## src/rtl/fp_pkg.sv

```systemverilog
// Shared floating-point helpers for the pipelined multiplier:
// bias derivation, field extraction, flag bundle, NaN/inf constants.
package fp_pkg;

    localparam int MAX_W = 64;

    typedef logic [MAX_W-1:0] word_t;

    typedef struct packed {
        logic invalid;
        logic overflow;
        logic underflow;
        logic inexact;
    } fp_flags_t;

    // Result class decided in S1; only CLS_NORM needs the multiply path.
    typedef enum logic [1:0] {
        CLS_NORM = 2'd0,
        CLS_ZERO = 2'd1,
        CLS_INF  = 2'd2,
        CLS_NAN  = 2'd3
    } fp_cls_t;

    function automatic int fp_bias(input int ew);
        return (1 << (ew - 1)) - 1;
    endfunction

    function automatic logic fp_sign(input word_t w, input int ew,
                                     input int mw);
        return w[ew + mw];
    endfunction

    function automatic word_t fp_exp(input word_t w, input int ew,
                                     input int mw);
        return (w >> mw) & ((word_t'(1) << ew) - word_t'(1));
    endfunction

    function automatic word_t fp_man(input word_t w, input int mw);
        return w & ((word_t'(1) << mw) - word_t'(1));
    endfunction

    // Canonical NaN: sign 0, exponent all ones, mantissa MSB only.
    function automatic word_t fp_nan(input int ew, input int mw);
        return (((word_t'(1) << ew) - word_t'(1)) << mw)
             | (word_t'(1) << (mw - 1));
    endfunction

    function automatic word_t fp_inf(input logic s, input int ew,
                                     input int mw);
        return (word_t'(s) << (ew + mw))
             | (((word_t'(1) << ew) - word_t'(1)) << mw);
    endfunction

endpackage

```

## src/rtl/fp_round_pack.sv

```systemverilog
// Combinational S3: normalise, round-to-nearest-even and pack.
// Ports: sign/cls/e/prod from S2 in; packed res and 4-bit flags out.
module fp_round_pack
    import fp_pkg::*;
#(
    parameter int EXP_W = 5,
    parameter int MAN_W = 10
) (
    input  logic                       sign,
    input  logic [1:0]                 cls,
    input  logic signed [EXP_W+1:0]    e,
    input  logic [2*MAN_W+1:0]         prod,
    output logic [EXP_W+MAN_W:0]       res,
    output logic [3:0]                 flags
);

    localparam int W   = 1 + EXP_W + MAN_W;
    localparam int PW  = 2 * MAN_W + 2;
    localparam int EW2 = EXP_W + 2;
    localparam logic signed [EW2-1:0] EMAX  = EW2'((1 << EXP_W) - 1);
    localparam logic signed [EW2-1:0] EZERO = '0;

    fp_cls_t                cls_e;
    logic [2*MAN_W:0]       sh;
    logic [MAN_W-1:0]       man;
    logic                   guard;
    logic                   sticky;
    logic                   rnd;
    logic [MAN_W:0]         man_r;
    logic signed [EW2-1:0]  e_n;
    logic signed [EW2-1:0]  e_f;
    fp_flags_t              fl;

    always_comb begin
        cls_e  = fp_cls_t'(cls);
        // Drop the leading one; a set MSB means the product is in [2,4).
        sh     = prod[PW-1] ? prod[PW-2:0] : {prod[PW-3:0], 1'b0};
        e_n    = e + EW2'(prod[PW-1]);
        man    = sh[2*MAN_W -: MAN_W];
        guard  = sh[MAN_W];
        sticky = |sh[MAN_W-1:0];
        rnd    = guard & (sticky | man[0]);
        // Carry out of the rounded mantissa leaves man=0 and bumps e.
        man_r  = {1'b0, man} + {{MAN_W{1'b0}}, rnd};
        e_f    = e_n + EW2'(man_r[MAN_W]);
        res    = '0;
        fl     = '0;
        unique case (cls_e)
            CLS_NAN: begin
                res        = W'(fp_nan(EXP_W, MAN_W));
                fl.invalid = 1'b1;
            end
            CLS_INF: begin
                res = W'(fp_inf(sign, EXP_W, MAN_W));
            end
            CLS_ZERO: begin
                res = {sign, {(EXP_W+MAN_W){1'b0}}};
            end
            default: begin
                if (e_f >= EMAX) begin
                    res         = W'(fp_inf(sign, EXP_W, MAN_W));
                    fl.overflow = 1'b1;
                    fl.inexact  = 1'b1;
                end else if (e_f <= EZERO) begin
                    res          = {sign, {(EXP_W+MAN_W){1'b0}}};
                    fl.underflow = 1'b1;
                    fl.inexact   = 1'b1;
                end else begin
                    res        = {sign, e_f[EXP_W-1:0], man_r[MAN_W-1:0]};
                    fl.inexact = guard | sticky;
                end
            end
        endcase
        flags = fl;
    end

endmodule

```

## src/rtl/fp_mul_pipe.sv

```systemverilog
// 3-stage IEEE-style multiplier with valid/ready flow control and tag.
// Ports: clock/reset_n, in_valid/in_ready/opA/opB/in_tag in,
//        out_valid/out_ready/product/out_tag/flags out.
module fp_mul_pipe
    import fp_pkg::*;
#(
    parameter int EXP_W = 5,
    parameter int MAN_W = 10,
    parameter int TAG_W = 4
) (
    input  logic                   clock,
    input  logic                   reset_n,
    input  logic                   in_valid,
    output logic                   in_ready,
    input  logic [EXP_W+MAN_W:0]   opA,
    input  logic [EXP_W+MAN_W:0]   opB,
    input  logic [TAG_W-1:0]       in_tag,
    output logic                   out_valid,
    input  logic                   out_ready,
    output logic [EXP_W+MAN_W:0]   product,
    output logic [TAG_W-1:0]       out_tag,
    output logic [3:0]             flags
);

    localparam int W    = 1 + EXP_W + MAN_W;
    localparam int MW1  = MAN_W + 1;
    localparam int PW   = 2 * MAN_W + 2;
    localparam int EW2  = EXP_W + 2;
    localparam int BIAS = fp_bias(EXP_W);

    logic                  stall;
    logic                  sa, sb;
    logic [EXP_W-1:0]      ea, eb;
    logic [MAN_W-1:0]      fa, fb;
    logic                  a_zero, a_inf, a_nan;
    logic                  b_zero, b_inf, b_nan;
    fp_cls_t               cls_in;
    logic [EW2-1:0]        e_in;

    logic                  s1_v_d, s1_v_q;
    logic [TAG_W-1:0]      s1_tag_d, s1_tag_q;
    logic                  s1_sign_d, s1_sign_q;
    fp_cls_t               s1_cls_d, s1_cls_q;
    logic [MW1-1:0]        s1_ma_d, s1_ma_q;
    logic [MW1-1:0]        s1_mb_d, s1_mb_q;
    logic signed [EW2-1:0] s1_e_d, s1_e_q;

    logic                  s2_v_d, s2_v_q;
    logic [TAG_W-1:0]      s2_tag_d, s2_tag_q;
    logic                  s2_sign_d, s2_sign_q;
    fp_cls_t               s2_cls_d, s2_cls_q;
    logic signed [EW2-1:0] s2_e_d, s2_e_q;
    logic [PW-1:0]         s2_prod_d, s2_prod_q;

    logic                  out_valid_d, out_valid_q;
    logic [W-1:0]          product_d, product_q;
    logic [TAG_W-1:0]      out_tag_d, out_tag_q;
    logic [3:0]            flags_d, flags_q;

    logic [W-1:0]          rp_res;
    logic [3:0]            rp_flags;

    fp_round_pack #(
        .EXP_W (EXP_W),
        .MAN_W (MAN_W)
    ) u_round_pack (
        .sign  (s2_sign_q),
        .cls   (s2_cls_q),
        .e     (s2_e_q),
        .prod  (s2_prod_q),
        .res   (rp_res),
        .flags (rp_flags)
    );

    // S1 unpack and classify; exp==0 is flushed to zero.
    always_comb begin
        sa     = fp_sign(word_t'(opA), EXP_W, MAN_W);
        sb     = fp_sign(word_t'(opB), EXP_W, MAN_W);
        ea     = EXP_W'(fp_exp(word_t'(opA), EXP_W, MAN_W));
        eb     = EXP_W'(fp_exp(word_t'(opB), EXP_W, MAN_W));
        fa     = MAN_W'(fp_man(word_t'(opA), MAN_W));
        fb     = MAN_W'(fp_man(word_t'(opB), MAN_W));
        a_zero = (ea == '0);
        b_zero = (eb == '0);
        a_inf  = (&ea) && (fa == '0);
        b_inf  = (&eb) && (fb == '0);
        a_nan  = (&ea) && (fa != '0);
        b_nan  = (&eb) && (fb != '0);
        if (a_nan || b_nan || (a_inf && b_zero) || (b_inf && a_zero))
            cls_in = CLS_NAN;
        else if (a_inf || b_inf)
            cls_in = CLS_INF;
        else if (a_zero || b_zero)
            cls_in = CLS_ZERO;
        else
            cls_in = CLS_NORM;
        e_in = {2'b00, ea} + {2'b00, eb} - EW2'(BIAS);
    end

    always_comb begin
        stall       = out_valid_q && !out_ready;
        s1_v_d      = s1_v_q;
        s1_tag_d    = s1_tag_q;
        s1_sign_d   = s1_sign_q;
        s1_cls_d    = s1_cls_q;
        s1_ma_d     = s1_ma_q;
        s1_mb_d     = s1_mb_q;
        s1_e_d      = s1_e_q;
        s2_v_d      = s2_v_q;
        s2_tag_d    = s2_tag_q;
        s2_sign_d   = s2_sign_q;
        s2_cls_d    = s2_cls_q;
        s2_e_d      = s2_e_q;
        s2_prod_d   = s2_prod_q;
        out_valid_d = out_valid_q;
        product_d   = product_q;
        out_tag_d   = out_tag_q;
        flags_d     = flags_q;
        if (!stall) begin
            s1_v_d    = in_valid;
            s1_tag_d  = in_tag;
            s1_sign_d = sa ^ sb;
            s1_cls_d  = cls_in;
            s1_ma_d   = {1'b1, fa};
            s1_mb_d   = {1'b1, fb};
            s1_e_d    = e_in;
            s2_v_d    = s1_v_q;
            s2_tag_d  = s1_tag_q;
            s2_sign_d = s1_sign_q;
            s2_cls_d  = s1_cls_q;
            s2_e_d    = s1_e_q;
            s2_prod_d = s1_ma_q * s1_mb_q;
            out_valid_d = s2_v_q;
            // Outputs only update on a real result so they stay quiet
            // across bubbles.
            if (s2_v_q) begin
                product_d = rp_res;
                out_tag_d = s2_tag_q;
                flags_d   = rp_flags;
            end
        end
    end

    always_ff @(posedge clock) begin
        if (!reset_n) begin
            s1_v_q      <= 1'b0;
            s2_v_q      <= 1'b0;
            out_valid_q <= 1'b0;
            product_q   <= '0;
            out_tag_q   <= '0;
            flags_q     <= '0;
        end else begin
            s1_v_q      <= s1_v_d;
            s2_v_q      <= s2_v_d;
            out_valid_q <= out_valid_d;
            product_q   <= product_d;
            out_tag_q   <= out_tag_d;
            flags_q     <= flags_d;
        end
    end

    always_ff @(posedge clock) begin
        s1_tag_q  <= s1_tag_d;
        s1_sign_q <= s1_sign_d;
        s1_cls_q  <= s1_cls_d;
        s1_ma_q   <= s1_ma_d;
        s1_mb_q   <= s1_mb_d;
        s1_e_q    <= s1_e_d;
        s2_tag_q  <= s2_tag_d;
        s2_sign_q <= s2_sign_d;
        s2_cls_q  <= s2_cls_d;
        s2_e_q    <= s2_e_d;
        s2_prod_q <= s2_prod_d;
    end

    assign in_ready  = !stall;
    assign out_valid = out_valid_q;
    assign product   = product_q;
    assign out_tag   = out_tag_q;
    assign flags     = flags_q;

endmodule

```

## config.mk

```make
export PLATFORM = ihp-sg13g2
export DESIGN_NAME = fp_mul_pipe
export DESIGN_NICKNAME = d
export VERILOG_FILES = /design/src/rtl/fp_pkg.sv /design/src/rtl/fp_round_pack.sv /design/src/rtl/fp_mul_pipe.sv
export SDC_FILE = /design/constraint.sdc
export NUM_CORES = 1
export LEC_CHECK = 0
export ABC_AREA = 1
export BUFFER_PORTS_ARGS = -buffer_cell sg13g2_buf_4
export CORE_ASPECT_RATIO = 0.75
export CORE_MARGIN = 20
export CORE_UTILIZATION = 57
export DETAILED_ROUTE_END_ITERATION = 12
export GPL_ROUTABILITY_DRIVEN = 0
export PLACE_DENSITY = 0.8
export SLEW_MARGIN = 10
export SYNTH_ARGS = -nofsm -noshare
export SYNTH_HDL_FRONTEND = slang
export SYNTH_SLANG_ARGS = --single-unit
export TNS_END_PERCENT = 10
```

## constraint.sdc

```tcl
create_clock -name clock -period 2.2 [get_ports clock]
set_input_delay 0.11 -clock clock [delete_from_list [all_inputs] [get_ports clock]]
set_output_delay 0.11 -clock clock [all_outputs]
set_load 0.01 [all_outputs]
```

# --- After elaboration in Yosys (flattened, before gate mapping) ---
# Index checks and enable logic that the tools add are counted.
classes:
  n_addsub: 5
  n_mul: 1
  order_cmp: 2
  n_eq_ne: 3
  n_mux: 13
  n_bitwise: 5
  n_reduce_logical: 26
ops:
  columns: ["cell", "n"]
  rows:
  - ["16-bit case mux with 3 select lines", 1]
  - ["15-bit two-way mux", 2]
  - ["11-bit by 11-bit multiplier with 22-bit output", 1]
  - ["21-bit two-way mux", 1]
  - ["10-bit logical NOT", 2]
  - ["10-bit nonzero test", 2]
  - ["7-bit by 1-bit adder with 7-bit output", 2]
  - ["10-bit by 1-bit adder with 11-bit output", 1]
  - ["5-bit logical NOT", 2]
  - ["5-bit AND reduction", 2]
  - ["10-bit OR reduction", 1]
  - ["1-bit two-way mux", 8]
  - ["7-bit by 6-bit greater-or-equal comparator with 1-bit output, second input constant", 1]
  - ["7-bit by 1-bit less-or-equal comparator with 1-bit output, second input constant", 1]
  - ["1-bit logical AND", 7]
  - ["6-bit by 4-bit subtractor with 7-bit output, second input constant", 1]
  - ["5-bit by 5-bit adder with 6-bit output", 1]
  - ["1-bit logical OR", 5]
  - ["2-bit equality test, second input constant", 2]
  - ["3-bit two-way mux", 1]
  - ["3-bit OR reduction", 1]
  - ["2-bit by 1-bit equality test with 1-bit output, second input constant", 1]
  - ["1-bit logical NOT", 2]
  - ["1-bit bitwise OR", 2]
  - ["other kinds (5)", 5]
totals:
  ff_bits: 97
  inputBits: 40
  output_inout_bits: 26
  word_cells: 73

# --- Longest topological paths before layout ---
depth:
  ltp_word: 10
  mapped_depth: 36
  ltp_nobuf: 35

# --- Hierarchy ---
# From an unflattened synthesis, not the netlist that was laid out.
hier_totals:
  cells_unflattened: 1485
  area_unflattened_um2: 17648.3
modules_own_cells:
  columns: ["module", "instances", "cells_per_inst", "area_each_um2", "seq_area_each_um2"]
  rows:
  - ["fp_mul_pipe", 1, 1337, 16271.2, 4751.9]
  - ["fp_round_pack", 1, 148, 1377.1, 0.0]

# --- Worst setup path before layout ---
# OpenSTA, ideal clock, no wires.
synth_timing:
  kind: "flip-flop to flip-flop"
  start: "register s1_ma_q[1]"
  end: "register s2_prod_q[19]"
  setup_ps: 127
  arrival_ps: 2318
  required_ps: 2073
  setup_slack_ps: -244
  path_stages_with_launch: 29
  n_path_buf: 1
  period_less_slack_ps: 2444
  cell_sequence: "dfrbpq_1 buf_16 nand2_1 xnor2_1 xnor2_1 xor2_1 nand3_1 inv_1 nand3_1 nand2_1 nand2_1 nand2_2 nand2_1 nand2_2 nand2_2 o21ai_1 nand2b_1 nand2_2 nor2b_1 nand3_1 nand2_2 nand2_2 nand2_2 nand2_2 nand2_2 nand2_2 nand3_1 nand2_2 o21ai_1"
synth_between:
  elab_chain_len: 1
synth_rtl:
  columns: ["item", "line", "rtl"]
  rows:
  - ["start, declared", "fp_mul_pipe.sv:44", "logic [MW1-1:0] s1_ma_d, s1_ma_q;"]
  - ["start signal, assigned", "fp_mul_pipe.sv:166", "s1_ma_q <= s1_ma_d;"]
  - ["11-bit by 11-bit multiplier with 22-bit output", "fp_mul_pipe.sv:132", "s2_prod_d = s1_ma_q * s1_mb_q;"]
  - ["end signal, assigned", "fp_mul_pipe.sv:173", "s2_prod_q <= s2_prod_d;"]
  - ["end, declared", "fp_mul_pipe.sv:53", "logic [PW-1:0] s2_prod_d, s2_prod_q;"]
# Every way passes these cells.
# A chain may end at the register's enable or synchronous reset.

# --- Worst setup path in the final report ---
layout_timing:
  start: "register s1_ma_q[5]"
  end: "register s2_prod_q[18]"
# Same word-level chain as after synthesis.

==> out/summary.log <==
[outcome] outcome finished with violations
[outcome] violated checks fanout limit, setup timing
[drt] DRT antenna net count 0
[drt] DRC marker count from the first detailed-route iteration 773
[synth] area fraction of the dominant cell type after synthesis 27.69%
[cells_and_area] final layout net count 2126
[timing] fmax 0.3574 GHz
[cells_and_area] core occupancy in the finished layout 78.96%
[place] PortBufs 65
[clock_network] post-CTS clock slew at the launch and capture registers of the worst setup and hold paths 0.03 ns
[cells_and_area] number of inserted diodes 0
[die] Core Footprint 0.02951 mm^2
[pwr] Switching Fraction 37.72%
[critical_path] Reg2Reg Launch Point s1_ma_q[5]
[drt] Post-Route WL 41.25 mm
[drt] DR vias/cell 5.386
[cells_and_area] FILL cells 1253
[pwr] Tot Pwr 11.06 mW
[critical_path] Worst Setup Start Kind flip-flop
[critical_path] delay contributed by the slowest stage of the critical path 0.25 ns
[hold_path] Hold Path Stages 3
[pwr] clock network fraction of total power 15.2%
[die] vertical extent of the die 190.3 um
[global_route] combined global-route utilization of all metal layers 11.64%
[timing] largest clock skew in the final design 0.003848 ns
[pwr] leakage power 567.9 nW
[critical_path] worst setup path class reg2reg
[critical_path] arrival time of the worst setup path 2.97 ns
[die] total number of tap cells 0
[clock_network] clock sink total 97
[timing] count of endpoints failing hold in the final timing report 0
[timing] worst setup slack after layout -0.5976 ns
[timing] Post-Route Setup TNS -13.78 ns
[timing] transition time of the tightest slew-check pin 0.3048 ns
[synth] library cell occupying the most area in the post-synthesis netlist sg13g2_dfrbpq_1
[critical_path] critical path endpoint category flip-flop
[synth] average cell area after synthesis 11.76 um^2
[critical_path] Register-to-Register Path Depth 30
[place] HPWL Detailed 31.08 mm
[clock_network] clock network latency to the later pin of the worst-skew pair 0.30 ns
[synth] area of the mapped netlist 0.01716 mm^2
[pwr] fraction of power consumed by combinational cells 57.2%
[synth] cell count after synthesis 1459
[global_route] leftover overflow at the end of global routing 0
[global_route] global-route wire length before repair 64.86 mm
[critical_path] CP Launch Point s1_ma_q[5]
[pwr] internal power 6.889 mW
[timing] final number of max-transition violations 0
[drt] number of iterations in the first detailed-routing pass 5
[critical_path] worst endpoint required time 2.38 ns
[synth] top post-synthesis cells by area sg13g2_dfrbpq_1 28%, sg13g2_nand2_1 13%, sg13g2_xnor2_1 8.3%, sg13g2_a21oi_1 6.6%, sg13g2_nand3_1 6.6%
[synth] main flop type after synthesis sg13g2_dfrbpq_1
[drt] total number of vias 11306
[global_route] number of antenna violations at the first check in global routing 0
[global_route] vias in the first global route 10844
[pwr] Seq pwr share 27.6%
[hold_path] worst min-delay path startpoint opA[3]
[die] horizontal die dimension 240.4 um
[synth] Synth Warn # 1
[die] starting density of the core 58.16%
[critical_path] slowest stage cell, crit path sg13g2_dfrbpq_2
[die] I/O pins 66
[clock_network] worst-case clock buffer depth 2
[clock_network] CTS tree built
[timing] setup repair after global routing missed its margin yes
[drt] count of unresolved DRC violations after routing 0
[cells_and_area] area growth from synthesis to layout 35.75%
[synth] post-synthesis cell type count 36
[hold_path] class of the most critical hold timing path in2reg
[drt] average wire length per cell after detail routing 19.65 um
[pwr] maximum vdd drop 23080 uV
[timing] pins over their fanout limit 1
[run] maximum capacitance violations 0
[pwr] total net switching power 4.172 mW
[synth] number of register bits inferred by synthesis 97
[timing] post-layout minimum cycle time 2.798 ns
[timing] setup violation total in the final timing report 33
[place] worst setup slack after placement -0.6691 ns
[critical_path] CP Max Fanout 5
[global_route] largest net degree at the start of global routing 17
[clock_network] Inserted Clock Buffers 17
[synth] post-synthesis sequential area ratio 27.69%
[clock_network] Root Driver sg13g2_buf_8
[pwr] Pwr per Cell Area 474.8 mW/mm^2
[timing] worst slew margin relative to its limit 87.84%
[clock_network] H-tree lvl count 4
[die] number of core rows 39
[timing] period utilization 127.2%
[cells_and_area] fraction of final layout cells with drive strength greater than 1 14.05%
[die] Die Footprint 0.04574 mm^2
[critical_path] cell mode on critical path sg13g2_nand2_2
registers in the layout, summed over array words and instances (netlist names):
register,cells
s1_mb_q,10
s2_sign_q,1
s1_tag_q,4
product,16
s1_cls_q,2
s2_e_q,7
s2_prod_q,22
s1_sign_q,1
out_valid,1
flags,4
s1_v_q,1
s2_v_q,1
s1_ma_q,10
s2_cls_q,2
out_tag,4
s1_e_q,7
s2_tag_q,4
layer usage:
metal	part of all wire [%]	global-route usage (%)	vias to the layer above	routed length, um
Metal5	0.19	0.06779	-	78
Metal2	53	30.32	4924	22040
Metal3	39	17.16	497	16260
Metal4	7.0	0.5657	8	2875
Metal1	-	-	5877	-
synthesized netlist by cell type, types with 19 or more instances:
library cell,n
sg13g2_nand2_1,318
sg13g2_inv_1,174
sg13g2_a21oi_1,125
sg13g2_nand3_1,125
sg13g2_nor2_1,110
sg13g2_xnor2_1,98
sg13g2_dfrbpq_1,97
sg13g2_o21ai_1,63
sg13g2_xor2_1,53
sg13g2_nand2b_1,48
sg13g2_nand2_2,43
sg13g2_nor2b_1,24
sg13g2_buf_1,22
sg13g2_and2_1,19
layout by cell type (no fill, tap or decap), types with 63 or more instances in the layout:
cell	netlist	routed
sg13g2_inv_1	174	187
sg13g2_tiehi	1	97
sg13g2_o21ai_1	63	63
sg13g2_nand3_1	125	125
sg13g2_dfrbpq_1	97	83
sg13g2_nand2_1	318	267
sg13g2_buf_1	22	439
sg13g2_nand2_2	43	94
sg13g2_a21oi_1	125	110
sg13g2_buf_4	7	68
sg13g2_nor2_1	110	102
sg13g2_xnor2_1	98	98
repair_timing:
item	CTS	global route
endpoints found under the setup margin	33	34
endpoints found under the hold margin	22	0
pin swaps	48	57
resized for setup	58	41
setup buffers	32	20
hold buffers	18	0
layout make-up:
type | instances | area, um^2 | share of cell area, %
multi-input cells | 1131 | 11040 | 47.38
repair buffers | 559 | 4921 | 21.12
flip-flops and latches | 97 | 4777 | 20.50
inverters | 183 | 1027 | 4.408
clock buffers | 17 | 749.3 | 3.216
tie cells | 97 | 704.0 | 3.022
clock inverters | 15 | 81.65 | 0.3504
power groups by stage:
stage / registers [mW] / logic, mW / clock network (mW)
final: 3.05 / 6.33 / 1.68
after global routing: 3.07 / 6.95 / 1.76
after CTS: 3.05 / 6.07 / 1.69
after detailed placement: 3.06 / 5.85 / 0
after global placement: 3.04 / 5.56 / 0
after floorplan: 3.00 / 4.08 / 0
cell families (layout without fill, tap and decap cells):
family	after synthesis	after routing	share of synthesized area, %
other	1	97	0.04229
xor gates and xnor gates	151	151	12.77
and+or+nand+nor	744	744	35.99
DFF	97	97	27.69
AOI/OAI and AO/OA	226	226	12.66
muxes	10	10	1.057
buffers and inverters	230	774	9.790
critical path, delay by kind of cell, from the launching register on:
family                    cells  cell delay (ns)
xor gates and xnor gates      2             0.31
DFF                           1             0.25
buffers and inverters         3             0.28
AOI/OAI and AO/OA             3             0.21
and+or+nand+nor              22             1.60
stage by stage:
| stage | area [um^2] | instances | hold slack, ns |
|---|---|---|---|
| final | 23300 | 2099 | 0.01514 |
| after global routing | 23300 | 2099 | -0.0002938 |
| after CTS | 22990 | 2080 | 0.0004189 |
| after detailed placement | 21400 | 1999 | 0.2834 |
| after global placement | 21400 | 1999 | 0.2798 |
| after floorplan | 17920 | 1555 | 0.2241 |
path summary, 6_finish.rpt:
check | endpoint | slack, ns
setup / recovery | s2_prod_q[18] | -0.60
hold / removal | s1_ma_q[3] | 0.02
setup reg to reg | s2_prod_q[18] | -0.60
hold reg to reg | s1_v_q | 0.29
Note: power is estimated with default switching activity, not from simulation.
